===== src/rtl/uart_pkg.sv =====
// Shared constants and state encodings for the buffered UART.
package uart_pkg;

  localparam int unsigned PARITY_NONE = 0;
  localparam int unsigned PARITY_ODD  = 1;
  localparam int unsigned PARITY_EVEN = 2;

  localparam int unsigned MIN_DIVISOR = 4;

  typedef enum logic [2:0] {
    TX_IDLE,
    TX_START,
    TX_DATA,
    TX_PARITY,
    TX_STOP
  } tx_state_t;

  typedef enum logic [2:0] {
    RX_IDLE,
    RX_START,
    RX_DATA,
    RX_PARITY,
    RX_STOP
  } rx_state_t;

  // Data narrower than 8 bits is zero-padded, which does not change the parity.
  function automatic logic parity_bit(input logic [7:0] data, input int unsigned mode);
    return (mode == PARITY_ODD) ? ~^data : ^data;
  endfunction

endpackage


===== src/rtl/sync_fifo.sv =====
// Single-clock FIFO with first-word fall-through head and occupancy count.
module sync_fifo #(
  parameter int unsigned WIDTH = 8,
  parameter int unsigned DEPTH = 16
) (
  input  logic                     clk,
  input  logic                     nrst,
  input  logic                     push,
  input  logic [WIDTH-1:0]         din,
  input  logic                     pop,
  output logic                     full,
  output logic                     empty,
  output logic [$clog2(DEPTH):0]   level,
  output logic [WIDTH-1:0]         head
);

  localparam int unsigned AW = $clog2(DEPTH);

  logic [WIDTH-1:0] mem [DEPTH];
  logic [AW-1:0]    wr_ptr;
  logic [AW-1:0]    rd_ptr;
  logic             do_push;
  logic             do_pop;

  assign empty   = (level == '0);
  assign full    = (level == (AW+1)'(DEPTH));
  assign do_pop  = pop && !empty;
  // A push into a full FIFO is still taken when a pop frees the slot this cycle.
  assign do_push = push && (!full || do_pop);
  assign head    = empty ? '0 : mem[rd_ptr];

  always_ff @(posedge clk or negedge nrst) begin
    if (!nrst) begin
      wr_ptr <= '0;
      rd_ptr <= '0;
      level  <= '0;
    end else begin
      if (do_push) wr_ptr <= wr_ptr + AW'(1);
      if (do_pop)  rd_ptr <= rd_ptr + AW'(1);
      case ({do_push, do_pop})
        2'b10:   level <= level + (AW+1)'(1);
        2'b01:   level <= level - (AW+1)'(1);
        default: level <= level;
      endcase
    end
  end

  always_ff @(posedge clk) begin
    if (do_push) mem[wr_ptr] <= din;
  end

endmodule


===== src/rtl/uart_buffered.sv =====
// UART with TX/RX FIFOs, runtime bit-period divisor and sticky RX error flags.
module uart_buffered
  import uart_pkg::*;
#(
  parameter int unsigned DIV_W      = 16,
  parameter int unsigned DATA_BITS  = 8,
  parameter int unsigned PARITY     = 0,
  parameter int unsigned STOP_BITS  = 1,
  parameter int unsigned FIFO_DEPTH = 16
) (
  input  logic                          clk,
  input  logic                          nrst,
  input  logic [DIV_W-1:0]              divisor,
  output logic                          tx,
  input  logic                          rx,
  input  logic [DATA_BITS-1:0]          tx_data,
  input  logic                          tx_valid,
  output logic                          tx_ready,
  output logic [DATA_BITS-1:0]          rx_data,
  output logic                          rx_valid,
  input  logic                          rx_ready,
  output logic                          tx_busy,
  output logic [$clog2(FIFO_DEPTH):0]   tx_level,
  output logic [$clog2(FIFO_DEPTH):0]   rx_level,
  output logic                          frame_err,
  output logic                          parity_err,
  output logic                          overrun,
  input  logic                          err_clear
);

  logic [DIV_W-1:0] eff_div;
  assign eff_div = (divisor < DIV_W'(MIN_DIVISOR)) ? DIV_W'(MIN_DIVISOR) : divisor;

  // ---------------- TX path ----------------
  logic                 tx_full, tx_empty, tx_push, tx_pop, tx_last_stop;
  logic [DATA_BITS-1:0] tx_head, tx_shift;
  tx_state_t            tx_state;
  logic [DIV_W-1:0]     tx_div, tx_cnt;
  logic [2:0]           tx_bit;
  logic                 tx_par, tx_stop_cnt;

  assign tx_ready     = !tx_full;
  assign tx_push      = tx_valid && tx_ready;
  assign tx_busy      = (tx_state != TX_IDLE) || !tx_empty;
  assign tx_last_stop = (STOP_BITS == 1) || tx_stop_cnt;
  assign tx_pop       = !tx_empty &&
                        ((tx_state == TX_IDLE) ||
                         (tx_state == TX_STOP && tx_cnt == '0 && tx_last_stop));

  sync_fifo #(.WIDTH(DATA_BITS), .DEPTH(FIFO_DEPTH)) u_tx_fifo (
    .clk   (clk),
    .nrst  (nrst),
    .push  (tx_push),
    .din   (tx_data),
    .pop   (tx_pop),
    .full  (tx_full),
    .empty (tx_empty),
    .level (tx_level),
    .head  (tx_head)
  );

  always_ff @(posedge clk or negedge nrst) begin
    if (!nrst) begin
      tx_state    <= TX_IDLE;
      tx          <= 1'b1;
      tx_div      <= '0;
      tx_cnt      <= '0;
      tx_shift    <= '0;
      tx_bit      <= '0;
      tx_par      <= 1'b0;
      tx_stop_cnt <= 1'b0;
    end else begin
      case (tx_state)
        TX_IDLE: begin
          tx <= 1'b1;
          if (tx_pop) begin
            tx_state <= TX_START;
            tx       <= 1'b0;
            tx_div   <= eff_div;
            tx_cnt   <= eff_div - DIV_W'(1);
            tx_shift <= tx_head;
            tx_par   <= parity_bit(8'(tx_head), PARITY);
          end
        end
        default: begin
          if (tx_cnt != '0) begin
            tx_cnt <= tx_cnt - DIV_W'(1);
          end else begin
            tx_cnt <= tx_div - DIV_W'(1);
            case (tx_state)
              TX_START: begin
                tx_state <= TX_DATA;
                tx       <= tx_shift[0];
                tx_shift <= tx_shift >> 1;
                tx_bit   <= '0;
              end
              TX_DATA: begin
                if (tx_bit == 3'(DATA_BITS - 1)) begin
                  if (PARITY != PARITY_NONE) begin
                    tx_state <= TX_PARITY;
                    tx       <= tx_par;
                  end else begin
                    tx_state    <= TX_STOP;
                    tx          <= 1'b1;
                    tx_stop_cnt <= 1'b0;
                  end
                end else begin
                  tx       <= tx_shift[0];
                  tx_shift <= tx_shift >> 1;
                  tx_bit   <= tx_bit + 3'd1;
                end
              end
              TX_PARITY: begin
                tx_state    <= TX_STOP;
                tx          <= 1'b1;
                tx_stop_cnt <= 1'b0;
              end
              TX_STOP: begin
                if (!tx_last_stop) begin
                  tx_stop_cnt <= 1'b1;
                end else if (tx_pop) begin
                  // Chain straight into the next start bit with a freshly latched divisor.
                  tx_state <= TX_START;
                  tx       <= 1'b0;
                  tx_div   <= eff_div;
                  tx_cnt   <= eff_div - DIV_W'(1);
                  tx_shift <= tx_head;
                  tx_par   <= parity_bit(8'(tx_head), PARITY);
                end else begin
                  tx_state <= TX_IDLE;
                end
              end
              default: tx_state <= TX_IDLE;
            endcase
          end
        end
      endcase
    end
  end

  // ---------------- RX path ----------------
  logic                 rx_s1, rx_s2, rx_prev, rx_fall;
  logic                 rx_full, rx_empty, rx_pop, rx_push;
  rx_state_t            rx_state;
  logic [DIV_W-1:0]     rx_div, rx_cnt;
  logic [DATA_BITS-1:0] rx_shift;
  logic [2:0]           rx_bit;
  logic                 rx_par;

  assign rx_fall  = rx_prev && !rx_s2;
  assign rx_valid = !rx_empty;
  assign rx_pop   = rx_valid && rx_ready;

  always_ff @(posedge clk or negedge nrst) begin
    if (!nrst) begin
      rx_s1   <= 1'b1;
      rx_s2   <= 1'b1;
      rx_prev <= 1'b1;
    end else begin
      rx_s1   <= rx;
      rx_s2   <= rx_s1;
      rx_prev <= rx_s2;
    end
  end

  sync_fifo #(.WIDTH(DATA_BITS), .DEPTH(FIFO_DEPTH)) u_rx_fifo (
    .clk   (clk),
    .nrst  (nrst),
    .push  (rx_push),
    .din   (rx_shift),
    .pop   (rx_pop),
    .full  (rx_full),
    .empty (rx_empty),
    .level (rx_level),
    .head  (rx_data)
  );

  always_ff @(posedge clk or negedge nrst) begin
    if (!nrst) begin
      rx_state   <= RX_IDLE;
      rx_div     <= '0;
      rx_cnt     <= '0;
      rx_shift   <= '0;
      rx_bit     <= '0;
      rx_par     <= 1'b0;
      rx_push    <= 1'b0;
      frame_err  <= 1'b0;
      parity_err <= 1'b0;
    end else begin
      rx_push <= 1'b0;
      // Clearing first lets an error event later in this block take precedence.
      if (err_clear) begin
        frame_err  <= 1'b0;
        parity_err <= 1'b0;
      end
      case (rx_state)
        RX_IDLE: begin
          if (rx_fall) begin
            rx_state <= RX_START;
            rx_div   <= eff_div;
            rx_cnt   <= eff_div >> 1;
          end
        end
        default: begin
          if (rx_cnt != '0) begin
            rx_cnt <= rx_cnt - DIV_W'(1);
          end else begin
            rx_cnt <= rx_div - DIV_W'(1);
            case (rx_state)
              RX_START: begin
                if (rx_s2) begin
                  rx_state <= RX_IDLE;
                end else begin
                  rx_state <= RX_DATA;
                  rx_bit   <= '0;
                end
              end
              RX_DATA: begin
                rx_shift <= {rx_s2, rx_shift[DATA_BITS-1:1]};
                if (rx_bit == 3'(DATA_BITS - 1)) begin
                  rx_state <= (PARITY != PARITY_NONE) ? RX_PARITY : RX_STOP;
                end else begin
                  rx_bit <= rx_bit + 3'd1;
                end
              end
              RX_PARITY: begin
                rx_par   <= rx_s2;
                rx_state <= RX_STOP;
              end
              RX_STOP: begin
                rx_state <= RX_IDLE;
                if (!rx_s2) begin
                  frame_err <= 1'b1;
                end else if (PARITY != PARITY_NONE &&
                             parity_bit(8'(rx_shift), PARITY) != rx_par) begin
                  parity_err <= 1'b1;
                end else begin
                  rx_push <= 1'b1;
                end
              end
              default: rx_state <= RX_IDLE;
            endcase
          end
        end
      endcase
    end
  end

  always_ff @(posedge clk or negedge nrst) begin
    if (!nrst) begin
      overrun <= 1'b0;
    end else if (rx_push && rx_full && !rx_pop) begin
      overrun <= 1'b1;
    end else if (err_clear) begin
      overrun <= 1'b0;
    end
  end

endmodule


===== config.mk =====
export PLATFORM = asap7
export DESIGN_NAME = uart_buffered
export DESIGN_NICKNAME = d
export VERILOG_FILES = /design/src/rtl/uart_pkg.sv /design/src/rtl/sync_fifo.sv /design/src/rtl/uart_buffered.sv
export SDC_FILE = /design/constraint.sdc
export NUM_CORES = 1
export LEC_CHECK = 0
export ABC_AREA = 1
export BUFFER_PORTS_ARGS = -buffer_cell BUFx3_ASAP7_75t_R
export CAP_MARGIN = 20
export CORE_AREA = 1 1 26.2 26.4
export CORNER = TC
export DETAILED_ROUTE_END_ITERATION = 16
export DIE_AREA = 0 0 27.2 27.4
export GPL_ROUTABILITY_DRIVEN = 1
export MAX_ROUTING_LAYER = M5
export SETUP_SLACK_MARGIN = 5.0
export SKIP_CTS_REPAIR_TIMING = 1
export SLEW_MARGIN = 40
export SYNTH_ARGS = -nofsm -noshare
export SYNTH_HDL_FRONTEND = slang
export SYNTH_SLANG_ARGS = --single-unit

===== constraint.sdc =====
# times in ps, capacitances in fF
create_clock -name clk -period 610 [get_ports clk]
set_input_delay 152.5 -clock clk [delete_from_list [all_inputs] [get_ports clk]]
set_output_delay 152.5 -clock clk [all_outputs]
set_load 1 [all_outputs]

# ---- Yosys cells after proc, flatten, opt, wreduce, memory -nomap -nowiden
# Memories as Yosys holds them, arrays and structs flattened.
# Cells that the tools add are included.
dict set report classes {
  n_lt_le_gt_ge 1
  n_reduce_logical 46
  n_mux 60
  n_bitwise 4
  addsub 15
  n_eq_ne 27
}
# op n
set op_table {}
lappend op_table {{$mux W16} 13}
lappend op_table {{$sub A16 B1 Y16 const B} 5}
lappend op_table {{$mux W8} 6}
lappend op_table {{$mux W3} 11}
lappend op_table {{$reduce_bool A16 Y1} 2}
lappend op_table {{$pmux W8 S3} 1}
lappend op_table {{$mux W1} 21}
lappend op_table {{$pmux W5 S2} 2}
lappend op_table {{$add A4 B1 Y4 const B} 4}
lappend op_table {{$logic_not A16 Y1} 1}
lappend op_table {{$lt A16 B3 Y1 const B} 1}
lappend op_table {{$reduce_and A3 Y1} 5}
lappend op_table {{$eq A3 B2 Y1 const B} 4}
lappend op_table {{$eq A3 B3 Y1 const B} 4}
lappend op_table {{$pmux W3 S2} 2}
lappend op_table {{$pmux W3 S4} 1}
lappend op_table {{$reduce_bool A2 Y1} 6}
lappend op_table {{$logic_and A1 B1 Y1} 11}
lappend op_table {{$add A5 B1 Y5 const B} 2}
lappend op_table {{$eq A5 B5 Y1 const B} 2}
lappend op_table {{$logic_not A5 Y1} 2}
lappend op_table {{$ne A2 B2 Y1 const B} 5}
lappend op_table {{$sub A5 B1 Y5 const B} 2}
lappend op_table {{$ne A3 B3 Y1 const B} 3}
lappend op_table {{19 further kinds} 37}
dict set report totals {
  output_inout_bits 25
  elab_cells 178
  register_bits 125
  input_bits 30
  n_memories 2
  mem_bits_rw 256
}
# name words word_bits read_ports rd_clocked_by_memory_dff write_ports line_no
set memory_table {}
lappend memory_table {u_rx_fifo.mem 16 8 1 0 1 sync_fifo.sv:19} ;# logic [WIDTH-1:0] mem [DEPTH];
lappend memory_table {u_tx_fifo.mem 16 8 1 0 1 sync_fifo.sv:19}

# ---- Longest topological paths before layout
dict set report depth {
  ltp_word 9
  mapped_depth 13
  ltp_nobuf 13
}

# ---- Modules after synthesis
# From an unflattened synthesis, not the netlist that was laid out.
dict set report hier_totals {
  cells_unflattened 2405
  area_unflattened_um2 323.224
}
# module n_inst seq_area_each_um2 area_per_inst_um2 cells_each
set modules_own_cells {}
lappend modules_own_cells {{sync_fifo (u_tx_fifo)} 1 42.253 115.969 889}
lappend modules_own_cells {{sync_fifo (u_rx_fifo)} 1 42.253 112.791 794}
lappend modules_own_cells {uart_buffered 1 37.529 94.464 722}

# ---- Worst setup path after synthesis
# No wires, ideal clock.
dict set report synth_path {
  path_type {flip-flop to output port}
  start {register u_rx_fifo.rd_ptr[0]}
  end {output port rx_data[4]}
  t_arrival_ps 272.8
  t_required_ps 457.5
  path_slack_ps 184.7
  path_stages_with_launch 10
  path_cell_list {DFFASRHQNx1 BUFx2 INVx1 NOR2x1 INVx1 BUFx2 OA21x2 OA211x2 OR3x1 AOI21x1}
}
dict set report synth_between {
  elab_chain_len 2
}
# item line_no
set synth_lines {}
lappend synth_lines {{start, declared} sync_fifo.sv:21} ;# logic [AW-1:0] rd_ptr;
lappend synth_lines {{start signal, assigned} sync_fifo.sv:39} ;# if (do_pop) rd_ptr <= rd_ptr + AW'(1);
lappend synth_lines {{$mem_v2 Z16 W8} --}
lappend synth_lines {{$mux W8} sync_fifo.sv:30} ;# assign head = empty ? '0 : mem[rd_ptr];
lappend synth_lines {{end, declared} uart_buffered.sv:19} ;# output logic [DATA_BITS-1:0] rx_data,
# Every way passes these cells.

# ---- Worst setup path after layout
dict set report layout_path {
  start {register u_rx_fifo.rd_ptr[0]}
  end {output port rx_data[5]}
}
# Same word-level chain as after synthesis.

==> impl_metrics.tcl <==
set metrics [dict create \
    p_leak_nw 243 \
    combPwrFrac_pct 46.7 \
    whs_ps 48.3 \
    wl_mm 5.98 \
    finalSetupViolations 0 \
    port-buffer-count 53 \
    share_seq_of_total_power_pct 37.4 \
    clockPowerShare_pct 16.0 \
    crit_buf_inv 4 \
    grt_pass1_wl_mm 9.21 \
    cp_slowest_cell "DFFASRHQNx1" \
    synthCells 2107 \
    die_y_um 27.4 \
    clock_tree.root_cell "BUFx8" \
    clkLatencyLatePin_ps 97 \
    diodes 0 \
    critPathKind "reg2out" \
    gp_congestion 0.621 \
    worst_path_most_repeated_cell "BUFx3" \
    netSwitchingFraction_pct 36.0 \
    fp.dieW_um 27.2 \
    cap_violations 0 \
    p_int_mw 2.18 \
    critPathCaptureType "output port" \
    reg2regPathDepth 12 \
    coreArea_um2 632 \
    max_slew.worst_pin.slew_ps 171 \
    yosysWarnings 1 \
    dp_slack_ps 124 \
    ys_types 46 \
    cpPeakStageDelay_ps 60 \
    io_pins 55 \
    setup_ws_ps 29.5 \
    cts_tree "done" \
    hold_depth 1 \
    ys_seq_area_share_pct 43.1 \
    grt.total_usage_pct 12.3 \
    start_util_pct 44.8 \
    num_vias 18600 \
    fmax_ghz 1.72 \
    firstDrtPassIters 5 \
    fillers 3164 \
    hp-class "reg2reg" \
    drtAntennaViolNets 0 \
    drt-wirelength-per-cell_um 2.43 \
    cts_buffer_depth 3 \
    final_common_cell "NAND2x1" \
    first_iter_violations 376 \
    slew_viol_final 0 \
    critPathMaxFanout 34 \
    drive_above_1_share_pct 27.2 \
    rsz0062_at_grt "no" \
    syn2layout_area_growth_pct 6.91 \
    ys_ff_latch 381 \
    outcome "finished clean" \
    numCtsBuffers 22 \
    overflow 0 \
    fp.dieArea_um2 745 \
    p_switching_mw 1.22 \
    skew_ps 11.2 \
    critPathRequiredTime_ps 458 \
    drc 0 \
    cp_num_cells 9 \
    via_per_inst 7.53 \
    grt_max_degree 35 \
    clkTransAtPathRegs_ps 18 \
    fin_util_pct 47.9 \
    grt_pass1_vias 16600 \
    syn_area_um2 283 \
    power.density_mw_per_mm2 11200 \
    hpwlAfterDp_mm 4.05 \
    critical-path-top-delay-family "buffers and inverters" \
    ir_worst_vdd_mv 4.13 \
    final_cell_mix "326 x NAND2x1, 305 x OA21x2, 256 x DFFHQNx1" \
    nNetsFinal 2249 \
    hold_viol 0 \
    fin_crit_sh_pct 95.2 \
    cp_cell_sequence "BUFx3 -> NOR2x1 -> INVx1 -> BUFx3 -> OA21x2 -> OA21x2 -> AO221x1 -> AOI21x1 -> BUFx3" \
    relSlewSlack_pct 46.4 \
    cts_max_level 1 \
    cp-start-kind "flip-flop" \
    num_rows 93 \
    arrival_ps 428 \
    period_needed_ps 580 \
    tritoncts_num_sinks 381 \
    avgSynthCellArea_um2 0.134 \
    tns_ps 0 \
]
## layout make-up
cell class / instances / area, um2 / area share (%)
timing repair buffer: 75 / 7.16 / 2.36
tie: 126 / 5.51 / 1.82
clock inverter: 13 / 1.44 / 0.477
multi-input combinational: 1458 / 146 / 48.1
inverter: 151 / 6.72 / 2.22
tap: 233 / 6.79 / 2.24
sequential: 381 / 122 / 40.3
clock buffer: 27 / 7.49 / 2.47
## worst reg2reg max path, stage delays in order, from the launching register on
cell and delay, ps:
DFFASRHQNx1 76, AND4x2 52, NAND2x1 17, NOR2x2 19
AOI21x1 12, BUFx3 32, NOR2x2 57, AND2x2 48
FAx1 34, FAx1 44, OAI21x1 18, OA21x2 22
XOR2x2 32
## flip-flops by register name (all words and copies together) (netlist names), 5 cells and up
name,cells
tx_div,16
rx_cnt,16
rx_shift,8
tx_cnt,16
u_tx_fifo.level,5
u_tx_fifo.mem,128
tx_shift,8
u_rx_fifo.mem,128
u_rx_fifo.level,5
rx_div,16
## routing by layer
metal | GRT usage (%) | vias up | wire length, um
M1 | - | 7119 | -
M2 | 24.2 | 10600 | 2580
M3 | 19.2 | 760 | 2930
M4 | 1.56 | 98 | 352
M5 | 1.14 | 0 | 113
M6 | - | 0 | 0
M7 | - | - | 0
## cells by family after synthesis
| family | count (synthesis) | synth area share, % |
|---|---|---|
| flip-flops | 381 | 43.1 |
| AO/OA/AOI/OAI | 752 | 27.1 |
| AND/OR/NAND/NOR | 654 | 21.3 |
| other | 2 | 0.0309 |
| adder cells (fa/ha/maj) | 4 | 0.288 |
| XOR/XNOR | 48 | 2.73 |
| buffers and inverters | 266 | 5.46 |
## final timing paths
path	start	end	slack (ps)
worst max-delay path	u_rx_fifo.rd_ptr[0]	rx_data[5]	30
worst min-delay path	rx_s1	rx_s2	48
worst max register to register	tx_cnt[5]	u_tx_fifo.level[3]	128
worst min register to register	rx_s1	rx_s2	48
max in group asynchronous	nrst	u_tx_fifo.wr_ptr[1]	425
min in group asynchronous	nrst	u_rx_fifo.level[0]	55
## stage by stage
step / std cells / power (mW) / area [um2]
2_1_floorplan: 2231 / 2.67 / 289
3_3_place_gp: 2420 / 2.87 / 293
3_5_place_dp: 2422 / 2.88 / 294
4_1_cts: 2462 / 3.41 / 303
5_1_grt: 2464 / 3.52 / 303
6_report: 2464 / 3.40 / 303
## power groups by stage
stage          Clock (mW)  Combinational (mW)  Sequential (mW)
5_1_grt             0.571                1.67             1.29
3_3_place_gp            0                1.57             1.29
6_report            0.543                1.59             1.27
3_5_place_dp            0                1.58             1.29
2_1_floorplan           0                1.40             1.27
4_1_cts             0.551                1.59             1.27
## synthesized netlist by cell type, drive strengths merged
library cell / count / area share (%)
AND2: 61 / 1.9
AND3: 40 / 1.3
AND4: 6 / 0.22
AND5: 1 / 0.041
AO21: 256 / 7.9
AO22: 3 / 0.14
AO221: 16 / 0.82
AO32: 2 / 0.082
AOI21: 62 / 2.6
AOI211: 3 / 0.19
AOI22: 3 / 0.15
AOI221: 2 / 0.14
BUF: 115 / 3.1
DFFASRHQN: 125 / 17
DFFHQN: 256 / 26
FA: 4 / 0.29
INV: 151 / 2.4
NAND2: 335 / 11
NAND3: 19 / 1.1
NOR2: 136 / 4.3
NOR3: 2 / 0.16
OA21: 305 / 11
OA211: 47 / 1.9
OAI21: 51 / 2.1
OAI22: 2 / 0.10
OR2: 4 / 0.12
OR3: 50 / 1.5
TIEHI: 1 / 0.015
TIELO: 1 / 0.015
XNOR2: 11 / 0.63
XOR2: 37 / 2.1
Power figures use the tool's default switching activity.
